===== config.mk =====
export PLATFORM = asap7
export DESIGN_NAME = sync_fifo_param
export DESIGN_NICKNAME = d
export VERILOG_FILES = /design/src/rtl/fifo_pkg.sv /design/src/rtl/fifo_ptr_wrap.sv /design/src/rtl/sync_fifo_param.sv
export SDC_FILE = /design/constraint.sdc
export NUM_CORES = 1
export LEC_CHECK = 0
export ABC_AREA = 1
export BUFFER_PORTS_ARGS = -buffer_cell BUFx2_ASAP7_75t_R
export CORE_MARGIN = 1.5
export CORE_UTILIZATION = 62
export CORNER = TC
export CTS_BUF_LIST = BUFx16f_ASAP7_75t_R
export CTS_CLUSTER_DIAMETER = 50
export CTS_CLUSTER_SIZE = 16
export DETAILED_ROUTE_END_ITERATION = 16
export GPL_TIMING_DRIVEN = 0
export PLACE_DENSITY = 0.88
export SYNTH_ARGS = -nofsm -noshare
export SYNTH_HDL_FRONTEND = slang
export SYNTH_HIERARCHICAL = 1
export SYNTH_MINIMUM_KEEP_SIZE = 0
export SYNTH_SLANG_ARGS = --single-unit
export TNS_END_PERCENT = 100

===== constraint.sdc =====
# times in ps, capacitances in fF
create_clock -name clk -period 445 [get_ports clk]
set_clock_uncertainty 10 [all_clocks]
set_input_delay 44.5 -clock clk [delete_from_list [all_inputs] [get_ports clk]]
set_output_delay 44.5 -clock clk [all_outputs]
set_load 1 [all_outputs]

===== src/rtl/fifo_pkg.sv =====
// Shared FIFO types and the pointer wrap rule used by the FIFO and its pointer counters.
package fifo_pkg;

  // Sticky error flags kept together so they can be cleared and updated as one.
  typedef struct packed {
    logic overflow;
    logic underflow;
  } err_flags_t;

  // Wrap rule: last index returns to zero, so every index 0..depth-1 is used
  // even when depth is not a power of two.
  function automatic int unsigned ptr_next(input int unsigned ptr,
                                           input int unsigned depth);
    return (ptr == depth - 32'd1) ? 32'd0 : ptr + 32'd1;
  endfunction

endpackage


===== src/rtl/fifo_ptr_wrap.sv =====
// Storage index counter that wraps from DEPTH-1 back to 0.
module fifo_ptr_wrap
  import fifo_pkg::*;
#(
  parameter  int unsigned DEPTH  = 16,
  localparam int unsigned ADDR_W = $clog2(DEPTH)
) (
  input  logic              clk,
  input  logic              reset,
  input  logic              inc,
  output logic [ADDR_W-1:0] ptr
);

  logic [ADDR_W-1:0] ptr_q;
  logic [ADDR_W-1:0] ptr_d;

  // Next index: advance with wrap only when incremented.
  always_comb begin
    ptr_d = ptr_q;
    if (inc) ptr_d = ADDR_W'(ptr_next(32'(ptr_q), DEPTH));
  end

  // Index register, cleared asynchronously.
  always_ff @(posedge clk or negedge reset) begin
    if (!reset) ptr_q <= '0;
    else        ptr_q <= ptr_d;
  end

  assign ptr = ptr_q;

endmodule


===== src/rtl/sync_fifo_param.sv =====
// Synchronous show-ahead FIFO with arbitrary depth, count-derived status flags
// and sticky overflow/underflow flags.
module sync_fifo_param
  import fifo_pkg::*;
#(
  parameter  int unsigned DATA_WIDTH = 8,
  parameter  int unsigned DEPTH      = 16,
  localparam int unsigned ADDR_W     = $clog2(DEPTH),
  localparam int unsigned CNT_W      = $clog2(DEPTH + 1)
) (
  input  logic                  clk,
  input  logic                  reset,
  input  logic                  push,
  input  logic                  pop,
  input  logic [DATA_WIDTH-1:0] data_in,
  input  logic [CNT_W-1:0]      af_th,
  input  logic [CNT_W-1:0]      ae_th,
  input  logic                  clr_err,
  output logic [DATA_WIDTH-1:0] data_out,
  output logic [CNT_W-1:0]      count,
  output logic                  full,
  output logic                  empty,
  output logic                  almost_full,
  output logic                  almost_empty,
  output logic                  overflow,
  output logic                  underflow,
  output logic [ADDR_W-1:0]     wr_ptr,
  output logic [ADDR_W-1:0]     rd_ptr
);

  localparam logic [CNT_W-1:0] DEPTH_C = CNT_W'(DEPTH);

  logic [DATA_WIDTH-1:0] mem_q [DEPTH];
  logic [CNT_W-1:0]      count_q;
  logic [CNT_W-1:0]      count_d;
  err_flags_t            err_q;
  err_flags_t            err_d;
  logic                  push_acc;
  logic                  pop_acc;

  assign empty = (count_q == '0);
  assign full  = (count_q == DEPTH_C);

  // A push into a full FIFO still goes through when a pop frees a slot in the same cycle.
  assign pop_acc  = pop & ~empty;
  assign push_acc = push & (~full | pop_acc);

  fifo_ptr_wrap #(.DEPTH(DEPTH)) u_wr_ptr (
    .clk   (clk),
    .reset (reset),
    .inc   (push_acc),
    .ptr   (wr_ptr)
  );

  fifo_ptr_wrap #(.DEPTH(DEPTH)) u_rd_ptr (
    .clk   (clk),
    .reset (reset),
    .inc   (pop_acc),
    .ptr   (rd_ptr)
  );

  // Occupancy: up on push only, down on pop only.
  always_comb begin
    count_d = count_q;
    unique case ({push_acc, pop_acc})
      2'b10:   count_d = count_q + CNT_W'(1);
      2'b01:   count_d = count_q - CNT_W'(1);
      default: count_d = count_q;
    endcase
  end

  // Sticky errors: clear first, then a new error in the same cycle sets it again.
  always_comb begin
    err_d = clr_err ? '0 : err_q;
    if (push && !push_acc) err_d.overflow  = 1'b1;
    if (pop && empty)      err_d.underflow = 1'b1;
  end

  // Occupancy and error state, cleared asynchronously.
  always_ff @(posedge clk or negedge reset) begin
    if (!reset) begin
      count_q <= '0;
      err_q   <= '0;
    end else begin
      count_q <= count_d;
      err_q   <= err_d;
    end
  end

  // Storage array; contents are deliberately left untouched by reset.
  always_ff @(posedge clk) begin
    if (push_acc) mem_q[wr_ptr] <= data_in;
  end

  // Show-ahead head entry, forced to zero while empty.
  always_comb begin
    data_out = '0;
    if (!empty) data_out = mem_q[rd_ptr];
  end

  assign count        = count_q;
  assign almost_full  = (count_q >= af_th);
  assign almost_empty = (count_q <= ae_th);
  assign overflow     = err_q.overflow;
  assign underflow    = err_q.underflow;

endmodule

Word level (Yosys, flattened, before mapping)
Memories as Yosys holds them, arrays and structs flattened.
Cells that the tools add are included.
Widths: inputs -> output; s select.
{"block": "op_classes", "add_sub_neg": 4, "n_mul": 0, "div": 0, "n_lt_le_gt_ge": 2, "eq_ne": 5, "n_shift": 0, "n_mux": 9, "n_bitwise": 5, "reduce_logical": 7}
{"op": "$pmux 5 s2", "count": 1}
{"op": "$add 4x1->4 const B", "count": 2}
{"op": "$eq 4x4->1 const B", "count": 2}
{"op": "$mux 4", "count": 2}
{"op": "$mux 8", "count": 1}
{"op": "$reduce_bool 2->1", "count": 3}
{"op": "$add 5x1->5 const B", "count": 1}
{"op": "$eq 5x5->1 const B", "count": 1}
{"op": "$ge 5x5->1", "count": 1}
{"op": "$le 5x5->1", "count": 1}
{"op": "$logic_not 5->1", "count": 1}
{"op": "$sub 5x1->5 const B", "count": 1}
{"op": "$mux 1", "count": 4}
{"op": "$and 1x1->1", "count": 2}
{"op": "$eq 2x1->1 const B", "count": 1}
{"op": "$eq 2x2->1 const B", "count": 1}
{"op": "$logic_and 1x1->1", "count": 2}
{"op": "$mux 2", "count": 1}
{"op": "$not 1->1", "count": 2}
{"op": "$logic_not 1->1", "count": 1}
{"op": "$or 1x1->1", "count": 1}
{"block": "totals", "ff_bits": 15, "latch_bits": 0, "ram_bits": 128, "rom_bits": 0, "inputBits": 23, "output_inout_bits": 27, "mem_count": 1}
{"memory": "mem_q", "depth": 16, "word_bits": 8, "read_ports": 1, "rd_clocked_by_memory_dff": 0, "write_ports": 1, "line_no": "sync_fifo_param.sv:33", "text": "logic [DATA_WIDTH-1:0] mem_q [DEPTH];"}

Longest topological paths before layout
Gate-level depths: netlist of run 1.
{"block": "logic_depth", "ltp_word": 8, "mapped_depth": 13, "ltp_nobuf": 12}

By module
The synthesis of run 1 kept the hierarchy.
{"mod": "sync_fifo_param", "instances": 1, "cells_each": 797, "area_each_um2": 112.033, "seq_area_each_um2": 39.978}
{"mod": "fifo_ptr_wrap", "instances": 2, "cells_each": 22, "area_each_um2": 3.324, "seq_area_each_um2": 1.516}

Worst setup path after synthesis of run 1
No wires, ideal clock.
{"block": "synth_path", "kind": "reg-to-reg", "startpoint": "register count_q[2], in the netlist count[2]", "endpoint": "register count_q[3], in the netlist count[3]", "t_arrival_ps": 381.5, "slack_ps": 31.0, "path_stages_with_launch": 12, "period_less_slack_ps": 414.0, "cell_sequence": "DFFASRHQNx1 NAND2x2 NOR2x2 AOI21x1 NAND2x2 INVx1 FAx1 INVx1 FAx1 NAND2x1 NAND3x1 NAND2x1"}
{"block": "synth_between", "elab_chain_len": 7}
{"element": "from (decl)", "line_no": "sync_fifo_param.sv:34", "text": "logic [CNT_W-1:0] count_q;"}
{"element": "from (signal assigned)", "line_no": "sync_fifo_param.sv:85", "text": "count_q <= count_d;"}
{"element": "$logic_not 5->1 (*)", "line_no": "sync_fifo_param.sv:41", "text": "assign empty = (count_q == '0);"}
{"element": "$not 1->1 (*)", "line_no": "sync_fifo_param.sv:45", "text": "assign pop_acc = pop & ~empty;"}
{"element": "$and 1x1->1 (*)", "line_no": "sync_fifo_param.sv:45"}
{"element": "named net pop_acc", "line_no": "sync_fifo_param.sv:39", "text": "logic pop_acc;"}
{"element": "$or 1x1->1", "line_no": "sync_fifo_param.sv:46", "text": "assign push_acc = push & (~full | pop_acc);"}
{"element": "$and 1x1->1", "line_no": "sync_fifo_param.sv:46"}
{"element": "$eq 2x1->1 or $eq 2x2->1 (tied branches)", "line_no": "sync_fifo_param.sv:65", "text": "unique case ({push_acc, pop_acc})"}
{"element": "$pmux 5 s2 or $reduce_bool 2->1 (tied branches)"}
Mark *: on every way through the listed nets, which the timed path passes. The rest lies on a longest branch.
A chain may end at the register's enable or synchronous reset.

Worst setup path in the final report of run 1
{"block": "layout_path", "startpoint": "register u_rd_ptr.ptr_q[2], in the netlist u_rd_ptr/ptr[2]", "endpoint": "output data_out[2]"}
{"block": "layout_between", "elab_chain_len": 2}
{"element": "from (decl)", "line_no": "fifo_ptr_wrap.sv:14", "text": "logic [ADDR_W-1:0] ptr_q;"}
{"element": "from (signal assigned)", "line_no": "fifo_ptr_wrap.sv:26", "text": "else ptr_q <= ptr_d;"}
{"element": "$mem_v2 16x8"}
{"element": "$mux 8", "line_no": "sync_fifo_param.sv:98", "text": "if (!empty) data_out = mem_q[rd_ptr];"}
{"element": "to (decl)", "line_no": "sync_fifo_param.sv:19", "text": "output logic [DATA_WIDTH-1:0] data_out,"}
No other way between the ends.

==> reports/qor.csv, run 1 <==
metric,value,unit
cell with the biggest individual delay on the critical path,DFFASRHQNx1_ASAP7_75t_R,
number of detailed-routing iterations run before antenna repair,3,
maximum number of pins on one net before global-route repair,17,
initial DRC count,112,
largest voltage drop on the vdd net,0.00648,V
via count of the first global-routing pass,6885,
CTS buffer count,17,
worst path setup slack after routing,12.1,ps
Port-buffer cells,41,
core area,186,um2
Root Driver,BUFx16f_ASAP7_75t_R,
launching point of the worst reg2reg path,count[2]$_DFFE_PN0P_,
kind of cell with the highest combined delay on the critical path,buffers and inverters,
Gate power share,0.449,
Global Route Usage Sum,0.104,
Gate Count Post-Synth,841,
Crit path required time,391,ps
Initial Util,0.638,
total internal power,1.50,mW
Die Footprint,283,um2
final setup TNS,0,ps
count of distinct cell types in the synthesized netlist,36,
Routed wire per std cell,2.24,um
# DRC,0,
synth-to-layout area growth,12.2,%
Reg2Reg Capture Point,count[3]$_DFFE_PN0P_,
"logic depth of the worst path, buffers included",8,
type of destination of the critical path,primary output,
#FFs+latches synth,143,
maximum level of the CTS H-tree,4,
fraction of layout cells with a size suffix above 1,0.285,
number of setup violations in the final report,0,
power density normalized to cell area,18800,mW/mm2
slew at the pin closest to its max-slew limit,114,ps
switching power share of the total,0.399,
wire length of the first global-routing pass,3.71,mm
number of rows in the core area,50,
clock latency at the later pin of the worst-skew pair,60,ps
sequential share of the synthesized area,0.362,
Max Fclk,2.31,GHz
path class of the lowest-slack min-delay path,in2reg,
launch point of the critical path,u_rd_ptr/ptr[2]$_DFFE_PN0P_,
Finished Cell Area,133,um2
worst slew slack as a fraction of its limit,0.642,
Mapped Area,119,um2
horizontal die dimension,16.8,um
type of the setup path with the least slack,reg2out,
clock tree from TritonCTS,built,
post-route clock period utilization,0.973,
critical path peak fanout,10,
drt total wl,2.31,mm
CP Capture Point,data_out[2],
clock sink count,143,
gp weighted congestion,0.608,
Design Power,2.50,mW
via count normalized by instance count,7.20,
register-to-register setup slack,36,ps
dominant cell type by count on the critical path,BUFx2_ASAP7_75t_R,
setup repair after global routing missed its margin,false,
leakage,115,nW
total global routing overflow,0,
per-instance average area after synthesis,0.141,um2
non-filler cells in the finished layout,1032,
Worst R2R Path Depth,12,
buffers and inverters on the worst path,5,
Final Hold Fails,0,
dpl hpwl,1.75,mm
cell breakdown of the critical path,INVx1 -> BUFx2 -> INVx1 -> BUFx2 -> AOI21x1 -> OAI21x1 -> AOI21x1 -> BUFx2,
crit path time final,433,ps
YS warnings,34,
height of the chip,16.8,um
pre-CTS setup slack,3.65,ps
status,finished clean,
clock slew seen by the registers of the worst setup and hold paths,13,ps
Total Nets Final,944,
fill cell total of the finished layout,920,
vias after detailed routing,7430,
boundary pin count,50,
clk buf depth,2,
post-route antenna net violation count,0,
"number of placed instances, taps included",994,
delay of the slowest critical-path stage,65,ps
max-slew violation count,0,
reported max-cap violation count,0,
power share of the sequential group,0.345,
arrival time worst endpoint,378,ps
Startpoint Class,flop,
core utilization of the finished layout,0.717,
relative contribution of the clock network to total power,0.206,
smallest hold slack,5.61,ps
switching power of the nets,1.00,mW
count of antenna diodes in the layout,0,
placed cell areas,125,um2
[worst min path at each step]
stage / slack [ps] / cells after the start / endpoint / start
floorplan: 13 / 0 / count[0]$_DFFE_PN0P_ / reset
global placement: 42 / 1 / mem_q[5][3]$_DFFE_PP_ / mem_q[5][3]$_DFFE_PP_
detailed placement: 42 / 1 / mem_q[5][5]$_DFFE_PP_ / mem_q[5][5]$_DFFE_PP_
CTS: 4 / 2 / underflow$_DFFE_PN0P_ / pop
global route: 5 / 2 / underflow$_DFFE_PN0P_ / pop
finish: 6 / 2 / underflow$_DFFE_PN0P_ / pop
[cell type report]
| class | instances | area, um2 | share of cell area |
|---|---|---|---|
| Clock buffer | 21 | 6.74 | 0.0506 |
| Multi-Input combinational cell | 598 | 65.9 | 0.495 |
| Tap cell | 100 | 2.92 | 0.0219 |
| Inverter | 36 | 1.78 | 0.0134 |
| Tie cell | 15 | 0.656 | 0.00493 |
| Sequential cell | 143 | 43.0 | 0.323 |
| Clock inverter | 11 | 0.860 | 0.00646 |
| Timing Repair Buffer | 47 | 3.47 | 0.0260 |
| Buffer | 61 | 7.86 | 0.0590 |
[per-layer routing]
layer  routed length, um  share of wire  GRT usage  vias to the layer above
M1                     -              -          -                     2869
M7                     0              0          0                        -
M3                  1190           0.52      0.213                      357
M2                   878           0.38      0.242                     4162
M4                   194          0.084     0.0277                       42
M5                    50          0.022     0.0185                        0
M6                     0              0          0                        0
[power by group through the flow]
stage	sequential [mW]	combinational, mW	clock (mW)
after floorplan	0.857	0.942	0
after global placement	0.871	1.11	0
after detailed placement	0.875	1.12	0
after CTS	0.864	1.12	0.515
after global routing	0.875	1.18	0.529
final	0.864	1.12	0.515
[cell families (layout without fill, tap and decap cells)]
kind of cell | count (synthesis) | after routing | share of synthesized area
simple gates | 345 | 345 | 0.301
compound gates | 246 | 246 | 0.244
flops | 143 | 143 | 0.362
buf+inv | 97 | 176 | 0.0810
xor+xnor | 5 | 5 | 0.00713
other cells | 3 | 15 | 0.00111
fa+ha+maj | 2 | 2 | 0.00344
[state kept, by name (all words and copies together), names as in the netlist]
name,count
count,5
u_wr_ptr/ptr,4
u_rd_ptr/ptr,4
overflow,1
mem_q,128
underflow,1
[repair_timing]
item,4_1_cts,5_1_grt
hold endpoints to repair,17,0
setup endpoints to repair,0,7
hold buffers,3,0
setup buffers,0,3
resized for setup,0,2
[Yosys cell counts]
| library cell | count | share of area |
|---|---|---|
| NOR2x1_ASAP7_75t_R | 188 | 0.14 |
| AOI21x1_ASAP7_75t_R | 178 | 0.17 |
| DFFHQNx1_ASAP7_75t_R | 128 | 0.31 |
| AND2x2_ASAP7_75t_R | 69 | 0.051 |
| OAI21x1_ASAP7_75t_R | 56 | 0.055 |
| BUFx2_ASAP7_75t_R | 34 | 0.021 |
| OR3x1_ASAP7_75t_R | 32 | 0.024 |
| INVx1_ASAP7_75t_R | 29 | 0.011 |
| NOR2x2_ASAP7_75t_R | 19 | 0.023 |
| NAND3x2_ASAP7_75t_R | 16 | 0.039 |
| BUFx12f_ASAP7_75t_R | 15 | 0.033 |
| DFFASRHQNx1_ASAP7_75t_R | 15 | 0.048 |
| NAND2x2_ASAP7_75t_R | 8 | 0.0098 |
| BUFx6f_ASAP7_75t_R | 5 | 0.0061 |
| NAND3x1_ASAP7_75t_R | 5 | 0.0068 |
| AO22x1_ASAP7_75t_R | 4 | 0.0044 |
| INVx2_ASAP7_75t_R | 4 | 0.0020 |
| BUFx3_ASAP7_75t_R | 3 | 0.0022 |
| INVx4_ASAP7_75t_R | 3 | 0.0022 |
| NAND2x1_ASAP7_75t_R | 3 | 0.0022 |
| OAI22x1_ASAP7_75t_R | 3 | 0.0037 |
| TIEHIx1_ASAP7_75t_R | 3 | 0.0011 |
| XOR2x1_ASAP7_75t_R | 3 | 0.0044 |
| AO32x1_ASAP7_75t_R | 2 | 0.0020 |
| BUFx4_ASAP7_75t_R | 2 | 0.0017 |
| BUFx5_ASAP7_75t_R | 2 | 0.0020 |
| FAx1_ASAP7_75t_R | 2 | 0.0034 |
| XNOR2x2_ASAP7_75t_R | 2 | 0.0027 |
| AND2x4_ASAP7_75t_R | 1 | 0.0012 |
| AND3x1_ASAP7_75t_R | 1 | 0.00074 |
| AO21x1_ASAP7_75t_R | 1 | 0.00074 |
| NOR3x1_ASAP7_75t_R | 1 | 0.0014 |
| NOR3x2_ASAP7_75t_R | 1 | 0.0025 |
| OA221x2_ASAP7_75t_R | 1 | 0.0020 |
| OA22x2_ASAP7_75t_R | 1 | 0.0012 |
| OR2x2_ASAP7_75t_R | 1 | 0.00074 |
[layout by cell type, fill, tap and decap left out, drive strengths merged, types with 3 or more instances in the layout]
master     netlist  layout
AO22             4       4
AOI21          178     178
XOR2             3       3
OAI22            3       3
INV             36      47
DFFASRHQN       15      15
DFFHQN         128     128
OAI21           56      56
BUF             61     129
NAND3           21      21
TIEHI            3      15
NOR2           207     207
AND2            70      70
NAND2           11      11
OR3             32      32
No activity file was read; power rests on OpenSTA's default activity.
==> run 2, diff against run 1 <==
==> constraint.sdc (replaced) <==
# times in ps, capacitances in fF
create_clock -name clk -period 430 [get_ports clk]
set_clock_uncertainty 10 [all_clocks]
set_input_delay 43 -clock clk [delete_from_list [all_inputs] [get_ports clk]]
set_output_delay 43 -clock clk [all_outputs]
set_load 1 [all_outputs]
==> reports/qor.csv, run 2 (synthesis results as in run 1) <==
metric,value,unit
core utilization of the finished layout,0.716,
largest voltage drop on the vdd net,0.00671,V
total global routing overflow,0,
boundary pin count,50,
Startpoint Class,flop,
Worst R2R Path Depth,12,
Hold Crit Depth,2,
source of the worst hold timing path,pop,
M3 routed WL,1.19,mm
via count normalized by instance count,7.16,
clock sink count,143,
launch point of the critical path,u_rd_ptr/ptr[0]$_DFFE_PN0P_,
wire length of the first global-routing pass,3.72,mm
Finished Cell Area,133,um2
Global Route Usage Sum,0.104,
max-slew violation count,0,
post-route clock period utilization,0.982,
synth-to-layout area growth,12.2,%
number of rows in the core area,50,
Final Hold Fails,0,
clk buf depth,2,
clock latency at the later pin of the worst-skew pair,59,ps
gp weighted congestion,0.608,
type of destination of the critical path,primary output,
# DRC,0,
Initial Util,0.638,
most frequent standard cell in the layout excluding fill and tap cells,NOR2x1_ASAP7_75t_R,
clock tree from TritonCTS,built,
slew at the pin closest to its max-slew limit,114,ps
core area,186,um2
horizontal die dimension,16.8,um
Design Power,2.59,mW
number of detailed-routing iterations run before antenna repair,3,
placed cell areas,125,um2
count of antenna diodes in the layout,0,
Routed wire per std cell,2.24,um
height of the chip,16.8,um
CTS buffer count,17,
arrival time worst endpoint,369,ps
leakage,115,nW
drt total wl,2.31,mm
via count of the first global-routing pass,6902,
critical path peak fanout,10,
clock slew seen by the registers of the worst setup and hold paths,12,ps
path class of the lowest-slack min-delay path,in2reg,
maximum number of pins on one net before global-route repair,17,
Die Footprint,283,um2
maximum level of the CTS H-tree,4,
vias after detailed routing,7379,
M4 routed wirelength,199,um
Crit path required time,377,ps
"commonest cells after routing, fill and taps aside","NOR2x1_ASAP7_75t_R, AOI21x1_ASAP7_75t_R, DFFHQNx1_ASAP7_75t_R, BUFx2_ASAP7_75t_R, AND2x2_ASAP7_75t_R",
Total Nets Final,943,
Root Driver,BUFx16f_ASAP7_75t_R,
Port-buffer cells,41,
initial DRC count,98,
worst slew slack as a fraction of its limit,0.645,
launching point of the worst reg2reg path,count[2]$_DFFE_PN0P_,
dpl hpwl,1.75,mm
wire length on M2,867,um
register containing the most flip-flops in the final layout,mem_q,
power density normalized to cell area,19500,mW/mm2
Largest register FFs,128,
reported max-cap violation count,0,
final setup TNS,0,ps
fraction of layout cells with a size suffix above 1,0.286,
status,finished clean,
number of setup violations in the final report,0,
post-route antenna net violation count,0,
smallest hold slack,4.51,ps
Max Fclk,2.37,GHz
type of the setup path with the least slack,reg2out,
crit path time final,422,ps
==> run 2: final timing paths <==
check | end | slack, ps
worst max-delay path | data_out[3] | 8
worst min-delay path | underflow$_DFFE_PN0P_ | 5
worst max register to register | count[3]$_DFFE_PN0P_ | 38
worst min register to register | mem_q[12][5]$_DFFE_PP_ | 42
max in group asynchronous | u_wr_ptr/ptr[0]$_DFFE_PN0P_ | 376
min in group asynchronous | count[1]$_DFFE_PN0P_ | 11
==> run 2: stage by stage <==
step	cells	setup slack, ps
2_1_floorplan	853	16.0
3_3_place_gp	994	-9.19
3_5_place_dp	994	-11.3
4_1_cts	1030	2.95
5_1_grt	1031	-1.62
6_report	1031	7.90
==> run 2: area by class of cell <==
type	instances	area (um2)
Sequential cell	143	43.0
Fill cell	919	52.7
Multi-Input combinational cell	598	65.9
Clock inverter	11	0.860
Inverter	36	1.79
Timing Repair Buffer	46	3.38
Buffer	61	7.89
Tap cell	100	2.92
Tie cell	15	0.656
Clock buffer	21	6.74
==> run 2: worst max-delay path, cell delays in order (launching register included) <==
cell                     delay [ps]
DFFASRHQNx1_ASAP7_75t_R          74
INVx4_ASAP7_75t_R                17
BUFx2_ASAP7_75t_R                40
BUFx2_ASAP7_75t_R                43
AND2x2_ASAP7_75t_R               28
OR3x1_ASAP7_75t_R                33
AOI21x1_ASAP7_75t_R              16
OAI21x1_ASAP7_75t_R              13
AOI21x1_ASAP7_75t_R              18
BUFx2_ASAP7_75t_R                24
==> run 2: report_power, final <==
group	internal, mW	switching (mW)
combinational	0.478	0.689
clock	0.343	0.190
sequential	0.736	0.158
==> run 2: repair_timing <==
item,4_1_cts,5_1_grt
endpoints found under the setup margin,6,8
setup buffers,1,1
pin swaps,1,0
gates resized for setup,1,4
endpoints found under the hold margin,17,0
hold buffers,3,0
==> run 2: layer usage <==
layer / vias up / part of all wire / track usage
M3: 374 / 0.52 / 0.214
M4: 45 / 0.086 / 0.0277
M2: 4094 / 0.38 / 0.241
M5: 0 / 0.021 / 0.0185
M1: 2866 / - / -
M7: - / 0 / 0
M6: 0 / 0 / 0
==> run 3, diff against run 2 <==
--- a/config.mk
+++ b/config.mk
@@ -8,14 +8,15 @@
 export ABC_AREA = 1
 export BUFFER_PORTS_ARGS = -buffer_cell BUFx2_ASAP7_75t_R
 export CORE_MARGIN = 1.5
-export CORE_UTILIZATION = 62
+export CORE_UTILIZATION = 30
 export CORNER = TC
 export CTS_BUF_LIST = BUFx16f_ASAP7_75t_R
 export CTS_CLUSTER_DIAMETER = 50
 export CTS_CLUSTER_SIZE = 16
 export DETAILED_ROUTE_END_ITERATION = 16
 export GPL_TIMING_DRIVEN = 0
-export PLACE_DENSITY = 0.88
+export HOLD_SLACK_MARGIN = 2.0
+export PLACE_DENSITY = 0.52
 export SYNTH_ARGS = -nofsm -noshare
 export SYNTH_HDL_FRONTEND = slang
 export SYNTH_HIERARCHICAL = 1
==> reports/qor.csv, run 3 (synthesis results as in run 1) <==
metric,value,unit
power density normalized to cell area,18900,mW/mm2
synth-to-layout area growth,12.4,%
maximum number of pins on one net before global-route repair,17,
dominant cell type by count on the critical path,BUFx2_ASAP7_75t_R,
Max Fclk,2.40,GHz
arrival time worst endpoint,363,ps
Multi-input gate area,65.9,um2
clock latency at the later pin of the worst-skew pair,60,ps
clock slew seen by the registers of the worst setup and hold paths,11,ps
Root Driver,BUFx16f_ASAP7_75t_R,
status,finished clean,
most frequent standard cell in the layout excluding fill and tap cells,NOR2x1_ASAP7_75t_R,
wire length of the first global-routing pass,4.03,mm
drt total wl,2.67,mm
max-slew violation count,0,
boundary pin count,50,
worst slew slack as a fraction of its limit,0.656,
Initial Util,0.303,
type of destination of the critical path,primary output,
launching point of the worst reg2reg path,count[1]$_DFFE_PN0P_,
Design Power,2.52,mW
gp weighted congestion,0.634,
Worst R2R Path Depth,12,
type of the setup path with the least slack,reg2out,
Die Footprint,524,um2
clock tree from TritonCTS,built,
clk buf depth,2,
core utilization of the finished layout,0.341,
final setup TNS,0,ps
register-to-register setup slack,36,ps
post-route clock period utilization,0.968,
Crit path required time,377,ps
Routed wire per std cell,2.48,um
dpl hpwl,2.05,mm
vias after detailed routing,7182,
kind of cell with the highest combined delay on the critical path,buffers and inverters,
number of rows in the core area,73,
Startpoint Class,flop,
maximum level of the CTS H-tree,4,
area used by sequential logic in the layout,43.0,um2
launch point of the critical path,u_rd_ptr/ptr[0]$_DFFE_PN0P_,
crit path time final,416,ps
Global Route Usage Sum,0.0633,
smallest hold slack,10.7,ps
fill cell total of the finished layout,1862,
post-route antenna net violation count,0,
CTS buffer count,17,
# DRC,0,
buffers and inverters on the worst path,4,
leakage,113,nW
count of antenna diodes in the layout,0,
total global routing overflow,0,
setup repair after global routing missed its margin,false,
initial DRC count,73,
height of the chip,22.9,um
fraction of layout cells with a size suffix above 1,0.284,
Final Hold Fails,0,
reported max-cap violation count,0,
slew at the pin closest to its max-slew limit,110,ps
via count of the first global-routing pass,6597,
via count normalized by instance count,6.66,
register containing the most flip-flops in the final layout,mem_q,
Largest register FFs,128,
largest voltage drop on the vdd net,0.00434,V
Port-buffer cells,41,
number of setup violations in the final report,0,
path class of the lowest-slack min-delay path,in2async,
delay of the slowest critical-path stage,68,ps
horizontal die dimension,22.9,um
cell with the biggest individual delay on the critical path,DFFASRHQNx1_ASAP7_75t_R,
Reg2Reg Capture Point,count[3]$_DFFE_PN0P_,
"commonest cells after routing, fill and taps aside","NOR2x1_ASAP7_75t_R, AOI21x1_ASAP7_75t_R, DFFHQNx1_ASAP7_75t_R, BUFx2_ASAP7_75t_R, AND2x2_ASAP7_75t_R",
number of detailed-routing iterations run before antenna repair,4,
clock sink count,143,
Total Nets Final,945,
critical path peak fanout,10,
cell breakdown of the critical path,INVx4 -> BUFx2 -> BUFx2 -> AND2x2 -> OR3x1 -> AOI21x1 -> OAI21x1 -> AOI21x1 -> BUFx2,
core area,392,um2
==> run 3: worst max path at each step <==
stage	to	slack, ps	cells past startpoint
floorplan	count[3]$_DFFE_PN0P_	16	11
global placement	count[3]$_DFFE_PN0P_	-21	11
detailed placement	count[3]$_DFFE_PN0P_	-23	11
CTS	data_out[2]	7	9
global route	data_out[3]	0.2	9
finish	data_out[1]	14	9
==> run 3: power breakdown <==
part / switching, mW / internal (mW)
registers: 0.155 / 0.736
logic: 0.698 / 0.480
clock network: 0.177 / 0.277
total: 1.03 / 1.49
==> run 3: layer usage <==
layer  up-vias  wire length [um]  global-route usage
M5           0                65              0.0175
M6           0                 0                   0
M3         195              1290               0.122
M7           -                 0                   0
M2        4061              1220               0.155
M4          56               102              0.0144
M1        2870                 -                   -
==> run 3: metrics by stage <==
stage | cells | area (um2) | setup slack (ps)
after global placement | 1040 | 126 | -21.2
after CTS | 1079 | 133 | 6.56
final | 1079 | 133 | 13.6
after floorplan | 853 | 119 | 16.0
after global routing | 1079 | 133 | 0.156
after detailed placement | 1040 | 126 | -22.7
==> run 3: repair_timing <==
item / 4_1_cts / 5_1_grt
endpoints found under the setup margin: 10 / 7
setup buffers: 2 / 0
hold buffers: 5 / 0
hold endpoints to repair: 17 / 0
gates resized for setup: 4 / 4
pin swaps: 1 / 0
==> run 3: tightest hold or removal path: cells and delay by family <==
kind	cells	cell delay (ps)
buf+inv	3	68
==> run 3: layout make-up <==
| cell class | count | area share |
|---|---|---|
| tie cells | 15 | 0.00492 |
| inverters | 36 | 0.0134 |
| clock buffers | 17 | 0.0409 |
| clock inverters | 15 | 0.00645 |
| well taps | 146 | 0.0319 |
| multi-input cells | 598 | 0.494 |
| plain buffers | 61 | 0.0594 |
| repair buffers | 48 | 0.0264 |
| flip-flops and latches | 143 | 0.322 |
